--- src/rtl/divider_arbiter.sv ---
// divider_arbiter: round-robin front end that shares one restoring-divider
// datapath between two requesters. It latches the winner's operands, pulses
// div_go, waits for div_done or a watchdog timeout, and returns the result
// with a one-cycle ack to whoever was granted.
module divider_arbiter #(
    parameter int WIDTH   = 4,
    parameter int TIMEOUT = 32
) (
    input  logic             clk,
    input  logic             reset,
    input  logic             req_a,
    input  logic             req_b,
    input  logic [WIDTH-1:0] dividend_a,
    input  logic [WIDTH-1:0] dividend_b,
    input  logic [WIDTH-1:0] divisor_a,
    input  logic [WIDTH-1:0] divisor_b,
    output logic             ack_a,
    output logic             ack_b,
    output logic [WIDTH-1:0] quotient,
    output logic [WIDTH-1:0] remainder,
    output logic             err,
    output logic             busy,
    output logic             div_go,
    output logic [WIDTH-1:0] div_dividend,
    output logic [WIDTH-1:0] div_divisor,
    input  logic             div_done,
    input  logic [WIDTH-1:0] div_quotient,
    input  logic [WIDTH-1:0] div_remainder
);

    typedef enum logic [1:0] {
        ST_IDLE,
        ST_ISSUE,
        ST_WAIT,
        ST_RESPOND
    } state_t;

    // Last WAIT cycle index before the watchdog forces completion.
    localparam logic [7:0] TIMEOUT_LAST = 8'(TIMEOUT - 1);

    state_t           state;
    logic             last_grant;   // 0 = A served last, 1 = B served last
    logic [7:0]       wd_count;

    logic             pick_b;
    logic [WIDTH-1:0] sel_dividend;
    logic [WIDTH-1:0] sel_divisor;

    // Round-robin choice: on contention serve whoever was not served last.
    always_comb begin
        pick_b = 1'b0;
        if (req_a && req_b) begin
            pick_b = ~last_grant;
        end else begin
            pick_b = req_b;
        end
        sel_dividend = pick_b ? dividend_b : dividend_a;
        sel_divisor  = pick_b ? divisor_b  : divisor_a;
    end

    // Sequencer FSM with every output registered; ack and go are one-cycle pulses.
    always_ff @(posedge clk) begin
        if (reset) begin
            state        <= ST_IDLE;
            last_grant   <= 1'b1;
            wd_count     <= '0;
            ack_a        <= 1'b0;
            ack_b        <= 1'b0;
            quotient     <= '0;
            remainder    <= '0;
            err          <= 1'b0;
            busy         <= 1'b0;
            div_go       <= 1'b0;
            div_dividend <= '0;
            div_divisor  <= '0;
        end else begin
            ack_a  <= 1'b0;
            ack_b  <= 1'b0;
            div_go <= 1'b0;
            case (state)
                ST_IDLE: begin
                    if (req_a || req_b) begin
                        last_grant   <= pick_b;
                        div_dividend <= sel_dividend;
                        div_divisor  <= sel_divisor;
                        busy         <= 1'b1;
                        if (sel_divisor == '0) begin
                            state     <= ST_RESPOND;
                            quotient  <= '1;
                            remainder <= sel_dividend;
                            err       <= 1'b1;
                            ack_a     <= ~pick_b;
                            ack_b     <= pick_b;
                        end else begin
                            state  <= ST_ISSUE;
                            div_go <= 1'b1;
                        end
                    end
                end
                ST_ISSUE: begin
                    wd_count <= '0;
                    state    <= ST_WAIT;
                end
                ST_WAIT: begin
                    wd_count <= wd_count + 8'd1;
                    if (div_done) begin
                        quotient  <= div_quotient;
                        remainder <= div_remainder;
                        err       <= 1'b0;
                        ack_a     <= ~last_grant;
                        ack_b     <= last_grant;
                        state     <= ST_RESPOND;
                    end else if (wd_count == TIMEOUT_LAST) begin
                        quotient  <= '0;
                        remainder <= '0;
                        err       <= 1'b1;
                        ack_a     <= ~last_grant;
                        ack_b     <= last_grant;
                        state     <= ST_RESPOND;
                    end
                end
                ST_RESPOND: begin
                    busy  <= 1'b0;
                    state <= ST_IDLE;
                end
                default: begin
                    state <= ST_IDLE;
                    busy  <= 1'b0;
                end
            endcase
        end
    end

endmodule
--- config.mk ---
export PLATFORM = ihp-sg13g2
export DESIGN_NAME = divider_arbiter
export DESIGN_NICKNAME = d
export VERILOG_FILES = /design/src/rtl/divider_arbiter.sv
export SDC_FILE = /design/constraint.sdc
export NUM_CORES = 1
export LEC_CHECK = 0
export BUFFER_PORTS_ARGS = -buffer_cell sg13g2_buf_2
export CAP_MARGIN = 5
export CORE_UTILIZATION = 43
export CTS_CLUSTER_SIZE = 4
export DETAILED_ROUTE_END_ITERATION = 6
export HOLD_SLACK_MARGIN = 0.15
export PLACE_DENSITY = 0.67
export RECOVER_POWER = 25
export SYNTH_ARGS = -nofsm -noshare
export SYNTH_HDL_FRONTEND = slang
export SYNTH_SLANG_ARGS = --single-unit
--- constraint.sdc ---
create_clock -name clk -period 2.5 [get_ports clk]
set_input_delay 0.125 -clock clk [delete_from_list [all_inputs] [get_ports clk]]
set_output_delay 0.125 -clock clk [all_outputs]
set_load 0.02 [all_outputs]
==> results of run 1 <==
kinds of logic after synthesis:
group	after synthesis	synth area share
multiplexers	9	0.0498
AO/OA/AOI/OAI	42	0.123
buffers and inverters	18	0.0712
AND/OR/NAND/NOR	99	0.281
flip-flops	32	0.473
other	1	0.00219
critical path, cell delays in order:
cell and delay, ns:
dlygate4sd3_1 0.37, buf_2 0.09, and2_1 0.14, o21ai_1 0.19, a21o_1 0.26, nand4_1 0.17, o21ai_1 0.07
cell usage after synthesis:
| cell type | number | area (um^2) |
|---|---|---|
| dfrbpq_1 | 32 | 1570 |
| o21ai_1 | 25 | 227 |
| and2_1 | 6 | 54.4 |
| nor4_1 | 2 | 21.8 |
| buf_4 | 2 | 29.0 |
| nor3_2 | 1 | 16.3 |
| a21oi_1 | 10 | 90.7 |
| nor2_1 | 22 | 160 |
| nand3_1 | 12 | 109 |
| a21o_1 | 3 | 38.1 |
| nand3b_1 | 1 | 12.7 |
| nand2_2 | 1 | 10.9 |
| a22oi_1 | 2 | 21.7 |
| nand4_1 | 8 | 87.1 |
| or4_1 | 1 | 14.5 |
| inv_2 | 1 | 7.26 |
| nor2b_2 | 2 | 25.4 |
| buf_1 | 3 | 21.8 |
| nand2b_1 | 2 | 18.1 |
| nor2_2 | 4 | 43.5 |
| mux2_2 | 1 | 20.0 |
| a221oi_1 | 1 | 14.5 |
| nand2_1 | 13 | 94.3 |
| mux2_1 | 8 | 145 |
| buf_2 | 1 | 9.07 |
| nand2b_2 | 3 | 43.5 |
| inv_1 | 5 | 27.2 |
| or2_1 | 2 | 18.1 |
| nor2b_1 | 2 | 18.1 |
| buf_8 | 6 | 142 |
| tiehi | 1 | 7.26 |
| and3_1 | 8 | 102 |
| a21oi_2 | 1 | 14.5 |
| nor3_1 | 9 | 81.6 |
how the worst min path moves through the flow:
stage | cells past startpoint | from | slack [ns] | to
4_1_cts | 4 | dividend_b[0] | 0.18 | div_dividend[0]
3_5_place_dp | 2 | remainder[1] | 0.28 | remainder[1]
5_1_grt | 4 | dividend_b[0] | 0.19 | div_dividend[0]
2_1_floorplan | 2 | reset | 0.25 | busy
3_3_place_gp | 2 | remainder[1] | 0.28 | remainder[1]
6_report | 4 | dividend_b[0] | 0.19 | div_dividend[0]
sequential cells by signal, indices dropped and copies added, names as in the netlist, 2 cells and up:
name	cells
remainder	4
div_divisor	4
state	2
quotient	4
div_dividend	4
wd_count	8
timing repair:
item	4_1_cts	5_1_grt
hold buffers	3	0
setup buffers	0	0
hold endpoints to repair	5	0
layer usage:
| layer | wire, um | GRT usage | vias to the layer above |
|---|---|---|---|
| Metal5 | 0 | 0 | - |
| Metal4 | 74 | 0 | 0 |
| Metal3 | 2690 | 0.0914 | 24 |
| Metal2 | 3720 | 0.168 | 690 |
| Metal1 | - | - | 880 |
final cells by class:
cell class	instances	area, um^2
Clock buffer	9	131
Timing Repair Buffer	64	557
Tie cell	32	232
Inverter	6	34.5
Sequential cell	32	1570
Multi-Input combinational cell	150	1500
Fill cell	441	3240
cells in the final DEF, fill, tap and decap left out, types with 9 or more instances in the layout:
master    synthesis  final
nor3_1            9      9
a21oi_1          10     10
nor2_1           22     22
tiehi             1     32
buf_4             2      9
dfrbpq_1         32     32
nand2_1          13     13
nand3_1          12     12
buf_2             1     36
o21ai_1          25     25
buf_1             3     25
where the power goes:
group | internal, mW | switching (mW)
sequential | 0.745 | 0.0166
clock | 0.131 | 0.114
combinational | 0.0736 | 0.109
==> metrics.md, run 1 <==
| Metric | Value |
|---|---|
| Syn avg cell area | 16.5 um^2 |
| Total routed wirelength | 6480 um |
| Tap cells | 0 |
| Final antenna-violating net count | 0 |
| Final instance count without filler cells | 293 |
| Dpl ws | 1.27 ns |
| Gr ovfl total | 0 |
| Pwr Total | 1.19 mW |
| Die Y | 123 um |
| Synthesis warning total | 1 |
| Vias/cell | 5.44 |
| Clock Latency Late Sink | 0.22 ns |
| Post-Syn Area | 3310 um^2 |
| Global-route wire length before repair | 10500 um |
| Initial core utilization | 0.456 |
| Vias | 1594 |
| Crit path DAT | 1.41 ns |
| VDD IR max | 0.00188 V |
| Clk_skew | 0.00184 ns |
| Final setup fails | 0 |
| Period utilisation layout | 0.529 |
| Antenna cells | 0 |
| DRC viols | 0 |
| Critical Path Start Type | primary input |
| CP startpoint | req_a |
| Sink Count | 32 |
| Synthesized flop and latch total | 32 |
| Final setup margin | 1.18 ns |
| Initial DRC count | 52 |
| R2R Path End | ack_a |
| P per Cell Area | 295 nW/um^2 |
| Die Area | 15100 um^2 |
| Maximum operating frequency | 0.757 GHz |
| Inst Count DP | 281 |
| DRT Pass-1 Iters | 4 |
| Buffers on Ports | 49 |
| Post-route core utilization | 0.554 |
| Placeable core area | 7260 um^2 |
| Worst setup path endpoint | remainder[2] |
| LEAKAGE | 214 nW |
| Slew Viols, Final | 0 |
| Fraction of layout cells with a size suffix above 1 | 0.201 |
| Crit. End Element | register |
| Area Growth Syn to Fin | 21.5% |
| Clock Tree Buf Depth | 2 |
| CP required | 2.59 ns |
| Post_cts resized | 0 |
| Global-route usage over all layers | 0.0624 |
| GPL Wtd Cong | 0.491 |
| Fin Hold WS | 0.187 ns |
| Flop-to-flop setup slack | 1.25 ns |
| Avg WL per Cell | 22.1 um |
| TritonCTS clock tree | done |
| I/O Pins | 50 |
| Final hold vios | 0 |
| Vias in the first global route | 1675 |
| Sum Neg Setup Slack | 0 ns |
| Clk slew on worst S/H paths | 0.04 ns |
| Dpl cell area | 3870 um^2 |
| H-Tree Depth | 3 |
| Worst Hold Class | primary input to register |
| RR Startpoint | state[0] |
| Final nets | 324 |
| Unique masters post-synth | 34 |
| Max-fanout violation count | 0 |
| RSZ-0062 raised after global routing | false |
| Clk root buf | buf_4 |
| Period minus WS final | 1.32 ns |
| Die X | 123 um |
| Site Rows | 22 |
| Post-synthesis sequential area ratio | 0.473 |
| Antenna violations before repair | 0 |
| Largest net degree at the start of global routing | 9 |
| CTS buffer count | 9 |
| Slew HR | 0.915 |
| Worst reg-to-reg path cell count | 7 |
| Number of max-cap violations | 0 |
| Syn Inst Count | 201 |
| Status | completed |
| WS Path Type | primary input to register |
| Crit path max fanout | 8 |
| Final HPWL from detailed placement | 5230 um |
| Slew @ Worst Pin | 0.213 ns |
| Final Instance Area | 4020 um^2 |
(Power assumes the default switching activity.)
==> run 2: changes to the inputs <==
clock period = 1.33 ns   (was 2.5 ns; I/O delays follow)
==> run 2 against run 1 <==
Net effect: total power grew 92%; critical path depth is the same; flip-flop and latch count is the same; worst setup slack lost 1.1 ns; combinational power grew 110%; cell count grew 7.5%; core utilization grew 5.1 points; worst hold slack lost 0.027 ns; sequential power grew 88%; count of clock-buffer cells in the layout is the same; sequential share of layout area shrank 3.3 points; non-clock buffer count grew 22.
==> metrics.md, run 2 (synthesis results as in run 1) <==
| Metric | Value |
|---|---|
| Placeable core area | 7260 um^2 (unchanged) |
| Hold Path Depth | 4 (unchanged) |
| P per Cell Area | 519 nW/um^2 (+76%) |
| Final antenna-violating net count | 0 (unchanged) |
| Fraction of layout cells with a size suffix above 1 | 0.194 (-0.00771) |
| DRC viols | 0 (unchanged) |
| Global-route wire length before repair | 10800 um (+2.9%) |
| Max-fanout violation count | 0 (unchanged) |
| Slew Viols, Final | 0 (unchanged) |
| Maximum operating frequency | 0.798 GHz |
| Filler Cell Count | 398 (-9.8%) |
| Buffers on Ports | 49 (unchanged) |
| Final setup fails | 0 (unchanged) |
| Fin Hold WS | 0.160 ns (-0.0271 ns) |
| Largest net degree at the start of global routing | 9 (unchanged) |
| Slowest CP cell | dlygate4sd3_1 |
| R2R Path End | quotient[0] |
| Global-route usage over all layers | 0.0640 (+0.00159) |
| Clk root buf | buf_4 |
| Site Rows | 22 (unchanged) |
| Die X | 123 um (unchanged) |
| Final hold vios | 0 (unchanged) |
| Final instance count without filler cells | 315 (+7.5%) |
| Register Area | 1570 um^2 (unchanged) |
| WS Path Type | primary input to register |
| CTS buffer count | 9 (unchanged) |
| Clk slew on worst S/H paths | 0.04 ns (about the same) |
| Period utilisation layout | 0.942 |
| Final HPWL from detailed placement | 5090 um (-2.8%) |
| Setup Fix Bufs, Post-CTS | 0 (unchanged) |
| Crit path DAT | 1.34 ns (-0.07 ns) |
| Clk_skew | 0.00192 ns (+0.0000797 ns) |
| DRT Pass-1 Iters | 4 (unchanged) |
| Final nets | 346 (+6.8%) |
| Crit path max fanout | 8 (unchanged) |
| Initial DRC count | 105 (+100%) |
| Sum Neg Setup Slack | 0 ns (unchanged) |
| Slew HR | 0.907 (-0.00756) |
| VDD IR max | 0.00617 V (+230%) |
| Antenna cells | 0 (unchanged) |
| Period minus WS final | 1.25 ns |
| I/O Pins | 50 (unchanged) |
| Flop-to-flop setup slack | 0.17 ns (-1.08 ns) |
| Avg WL per Cell | 21.4 um (-3.3%) |
| Vias | 1705 (+7.0%) |
| CP delay by family, top | compound AO/OA/AOI/OAI gates |
| Worst path buffer plus inverter count | 2 (unchanged) |
| Clock Latency Late Sink | 0.22 ns (about the same) |
| Vias/cell | 5.41 (-0.51%) |
| Most used cell, CP | o21ai_1 |
| Crit. End Element | register |
| Top reg by flops | wd_count |
| Slew @ Worst Pin | 0.232 ns (+0.0190 ns) |
| Worst Hold Class | primary input to register |
| RSZ-0062 raised after global routing | false |
| Clock Tree Buf Depth | 2 (unchanged) |
| Status | completed |
| Min-delay src | div_remainder[1] |
| TritonCTS clock tree | done |
| Post-route core utilization | 0.605 (+0.0507) |
| Vias in the first global route | 1778 (+6.1%) |
| Antenna violations before repair | 0 (unchanged) |
| Max incr delay on CP | 0.37 ns (about the same) |
| Worst reg-to-reg path cell count | 5 (-2) |
| Commonest cells after routing, fill and taps aside | buf_2 (37), dfrbpq_1 (32), tiehi (32) |
| Tap cells | 0 (unchanged) |
| Sink Count | 32 (unchanged) |
| Die Y | 123 um (unchanged) |
| Initial core utilization | 0.456 (unchanged) |
| Die Area | 15100 um^2 (unchanged) |
| Crit-path cells | dlygate4sd3_1 -> buf_2 -> and2_1 -> o21ai_1 -> a21o_1 -> nand4_1 -> o21ai_1 |
| Number of max-cap violations | 0 (unchanged) |
| Inst Count DP | 282 (+0.36%) |
| RR Startpoint | last_grant |
| Critical Path Start Type | primary input |
| Dpl ws | 0.190 ns (-1.08 ns) |
| Final setup margin | 0.0765 ns (-1.10 ns) |
| Commonest non-fill, non-tap cell in the layout | buf_2 |
| Total routed wirelength | 6730 um (+3.9%) |
| H-Tree Depth | 3 (unchanged) |
| Gr ovfl total | 0 (unchanged) |
| Area Growth Syn to Fin | 32.6% |
| Sink of the worst hold path | remainder[1] |
| Area occupied by multi-input gates | 1500 um^2 (unchanged) |
| GPL Wtd Cong | 0.492 (+0.12%) |
| Max reg flops | 8 (unchanged) |
| LEAKAGE | 204 nW (-4.8%) |
| CP required | 1.42 ns (-1.17 ns) |
run 2: cell types whose count changed in the layout (fill, tap and decap cells not counted), sizes merged:
| cell | change |
|---|---|
| dlygate4sd3 | +21 |
| buf | +1 |
run 2: final cells by class:
class                   instances  area share
clock buffers                   9      0.0297
inverters                       6     0.00785
multi-input cells             150       0.342
flip-flops and latches         32       0.357
tie cells                      32      0.0529
repair buffers                 86       0.211
run 2: timing repair:
action                     CTS  global route
resized for setup            0             0
setup endpoints to repair    0             1
hold endpoints to repair    19             1
hold buffers                23             1
run 2: power breakdown:
part,switching [mW],internal [mW],total (mW)
Combinational,0.210,0.180,0.390
Sequential,0.0317,1.40,1.43
Clock,0.213,0.247,0.460
Total,0.455,1.83,2.28
run 2: how the worst max path moves through the flow:
stage / cells past startpoint / slack, ns / end / startpoint
after floorplan: 6 / 0.34 / ack_a / wd_count[0]
after global placement: 5 / 0.19 / quotient[0] / last_grant
after detailed placement: 5 / 0.19 / quotient[0] / last_grant
after CTS: 7 / 0.09 / quotient[0] / req_a
after global routing: 8 / 0.0003 / remainder[3] / divisor_b[2]
final: 7 / 0.08 / quotient[0] / req_a
run 2: worst min-delay path: stages:
cell	delay, ns
buf_2	0.06
and3_1	0.07
o21ai_1	0.09
o21ai_1	0.06
run 2: through the flow:
stage                     instance area, um^2  power, mW
final                                    4390       2.28
after global routing                     4390       2.40
after CTS                                4400       2.30
after detailed placement                 3890       1.80
after global placement                   3890       1.80
after floorplan                          3540       1.69
run 2: per-layer routing:
| metal | up-vias | track usage | routed length, um |
|---|---|---|---|
| Metal2 | 751 | 0.172 | 3820 |
| Metal3 | 29 | 0.0940 | 2790 |
| Metal4 | 0 | 0 | 119 |
| Metal5 | - | 0 | 0 |
| Metal1 | 925 | - | - |
==> run 3: changes to the inputs <==
CTS_BUF_LIST = sg13g2_buf_8   (was default)
==> run 3 against run 2 <==
Net effect: first-iteration DRC count is 8.6% higher; die area stayed put; clock skew is 0.0011 ns lower; worst setup slack better by 0.012 ns; critical path depth stayed put; combinational power is 11% lower; sequential power hardly changed; count of clock-buffer cells in the layout stayed put; fmax is 0.93% higher; via count is 6.9% lower; worst hold slack better by 0.028 ns; global-route usage is 0.41 points lower.
==> metrics.md, run 3 (synthesis results as in run 1) <==
| Metric | Value |
|---|---|
| Status | completed |
| Initial DRC count | 114 (+8.6%) |
| Slew Viols, Final | 0 (unchanged) |
| Final antenna-violating net count | 0 (unchanged) |
| Dpl ws | 0.190 ns (unchanged) |
| I/O Pins | 50 (unchanged) |
| Sink Count | 32 (unchanged) |
| Final nets | 325 (-6.1%) |
| Switching power | 0.489 mW (+7.5%) |
| Post-route core utilization | 0.569 (-0.0357) |
| Int Pwr | 2.04 mW (+12%) |
| Buffers on Ports | 49 (unchanged) |
| Max reg flops | 8 (unchanged) |
| Period utilisation layout | 0.934 (-0.00871) |
| Setup Fix Bufs, Post-CTS | 0 (unchanged) |
| Flop-to-flop setup slack | 0.20 ns (+0.03 ns) |
| Clk root buf | buf_8 |
| Vias in the first global route | 1666 (-6.3%) |
| LEAKAGE | 214 nW (+4.6%) |
| Antenna violations before repair | 0 (unchanged) |
| Avg WL per Cell | 21.4 um (about the same) |
| DRC viols | 0 (unchanged) |
| WS Path Type | primary input to register |
| Slew HR | 0.912 (+0.00420) |
| Final HPWL from detailed placement | 5090 um (unchanged) |
| Commonest non-fill, non-tap cell in the layout | buf_2 |
| Crit. End Element | register |
| Slew @ Worst Pin | 0.222 ns (-0.0105 ns) |
| Crit path DAT | 1.27 ns (-0.07 ns) |
| Flop pwr share | 0.566 (-0.061) |
| Max-fanout violation count | 0 (unchanged) |
| Critical Path Start Type | primary input |
| Number of max-cap violations | 0 (unchanged) |
| Die Y | 123 um (unchanged) |
| Global-route wire length before repair | 10200 um (-5.7%) |
| Commonest cells after routing, fill and taps aside | buf_2 (37), dfrbpq_1 (32), tiehi (32) |
| Clk slew on worst S/H paths | 0.02 ns (-0.02 ns) |
| CTS buffer count | 9 (unchanged) |
| Final setup fails | 0 (unchanged) |
| Fraction of layout cells with a size suffix above 1 | 0.211 (+0.0172) |
| Worst reg-to-reg path cell count | 6 (+1) |
| Tap cells | 0 (unchanged) |
| Die Area | 15100 um^2 (unchanged) |
| Logic gate share of total power | 0.138 (-0.033) |
| CP required | 1.36 ns (-0.06 ns) |
| Top reg by flops | wd_count |
| Min-delay src | dividend_b[1] |
| Worst Hold Class | primary input to register |
| Vias | 1587 (-6.9%) |
| Clock Power Share | 0.296 (+0.094) |
| GPL Wtd Cong | 0.492 (unchanged) |
| Filler Cell Count | 424 (+6.5%) |
| Site Rows | 22 (unchanged) |
| Antenna cells | 0 (unchanged) |
| R2R Path End | quotient[0] |
| Maximum operating frequency | 0.805 GHz (+0.93%) |
| Clock Tree Buf Depth | 2 (unchanged) |
| Largest net degree at the start of global routing | 9 (unchanged) |
| Vias/cell | 5.40 (-0.27%) |
| DRT Pass-1 Iters | 4 (unchanged) |
| Initial core utilization | 0.456 (unchanged) |
| Global-route usage over all layers | 0.0599 (-0.00410) |
| Sink of the worst hold path | div_dividend[1] |
| Gr ovfl total | 0 (unchanged) |
| Clk_skew | 0.000867 ns (-0.00106 ns) |
| VDD IR max | 0.00604 V (-2.0%) |
| Area Growth Syn to Fin | 24.8% |
| Placeable core area | 7260 um^2 (unchanged) |
| Period minus WS final | 1.24 ns (-0.0116 ns) |
| P per Cell Area | 613 nW/um^2 (+18%) |
| Switch share | 0.193 (-0.00644) |
| RR Startpoint | wd_count[2] |
| Clock Latency Late Sink | 0.17 ns (-0.05 ns) |
| Final hold vios | 0 (unchanged) |
| Crit path max fanout | 8 (unchanged) |
| Total routed wirelength | 6280 um (-6.7%) |
| TritonCTS clock tree | done |
| RSZ-0062 raised after global routing | false |
| Hold Path Depth | 4 (unchanged) |
| Sum Neg Setup Slack | 0 ns (unchanged) |
| Final setup margin | 0.0881 ns (+0.0116 ns) |
| H-Tree Depth | 3 (unchanged) |
| Die X | 123 um (unchanged) |
-- run 3: per-stage QoR --
step	std cells	power (mW)	cell area [um^2]	hold WS, ns
3_3_place_gp	282	1.80	3890	0.253
4_1_cts	294	2.56	4150	0.180
3_5_place_dp	282	1.80	3890	0.252
2_1_floorplan	232	1.69	3540	0.188
5_1_grt	294	2.65	4130	0.188
6_report	294	2.53	4130	0.188
-- run 3: power by group through the flow --
| stage | Clock, mW | Combinational (mW) | Sequential, mW |
|---|---|---|---|
| after CTS | 0.768 | 0.359 | 1.44 |
| after global placement | 0 | 0.352 | 1.44 |
| after global routing | 0.816 | 0.388 | 1.44 |
| final | 0.751 | 0.349 | 1.43 |
| after floorplan | 0 | 0.219 | 1.47 |
| after detailed placement | 0 | 0.353 | 1.45 |
-- run 3: area by class of cell --
cell class / instances / area [um^2] / share of cell area
timing repair buffer: 65 / 582 / 0.141
sequential: 32 / 1570 / 0.379
tie: 32 / 232 / 0.0562
inverter: 6 / 34.5 / 0.00834
clock buffer: 9 / 212 / 0.0514
multi-input combinational: 150 / 1500 / 0.364
-- run 3: per-layer routing --
metal | vias to the layer above | wire length (um) | track usage
Metal1 | 884 | - | -
Metal5 | - | 0 | 0
Metal4 | 0 | 104 | 0
Metal2 | 678 | 3500 | 0.157
Metal3 | 25 | 2680 | 0.0910
-- run 3: timing repair --
action,4_1_cts,5_1_grt
resized for setup,0,2
endpoints found under the setup margin,0,5
hold endpoints to repair,3,0
hold buffers,3,0
-- run 3: critical path, stage by stage --
cell           delay (ns)
dlygate4sd3_1        0.36
buf_2                0.09
and2_1               0.15
o21ai_1              0.19
a21o_2               0.22
nand4_1              0.14
o21ai_1              0.07
-- run 3: worst max-delay path by stage --
stage	start	to	slack, ns
6_report	req_a	quotient[0]	0.09
5_1_grt	req_a	remainder[3]	0.03
4_1_cts	req_a	quotient[0]	0.04
3_5_place_dp	last_grant	quotient[0]	0.19
3_3_place_gp	last_grant	quotient[0]	0.19
2_1_floorplan	wd_count[0]	ack_a	0.34
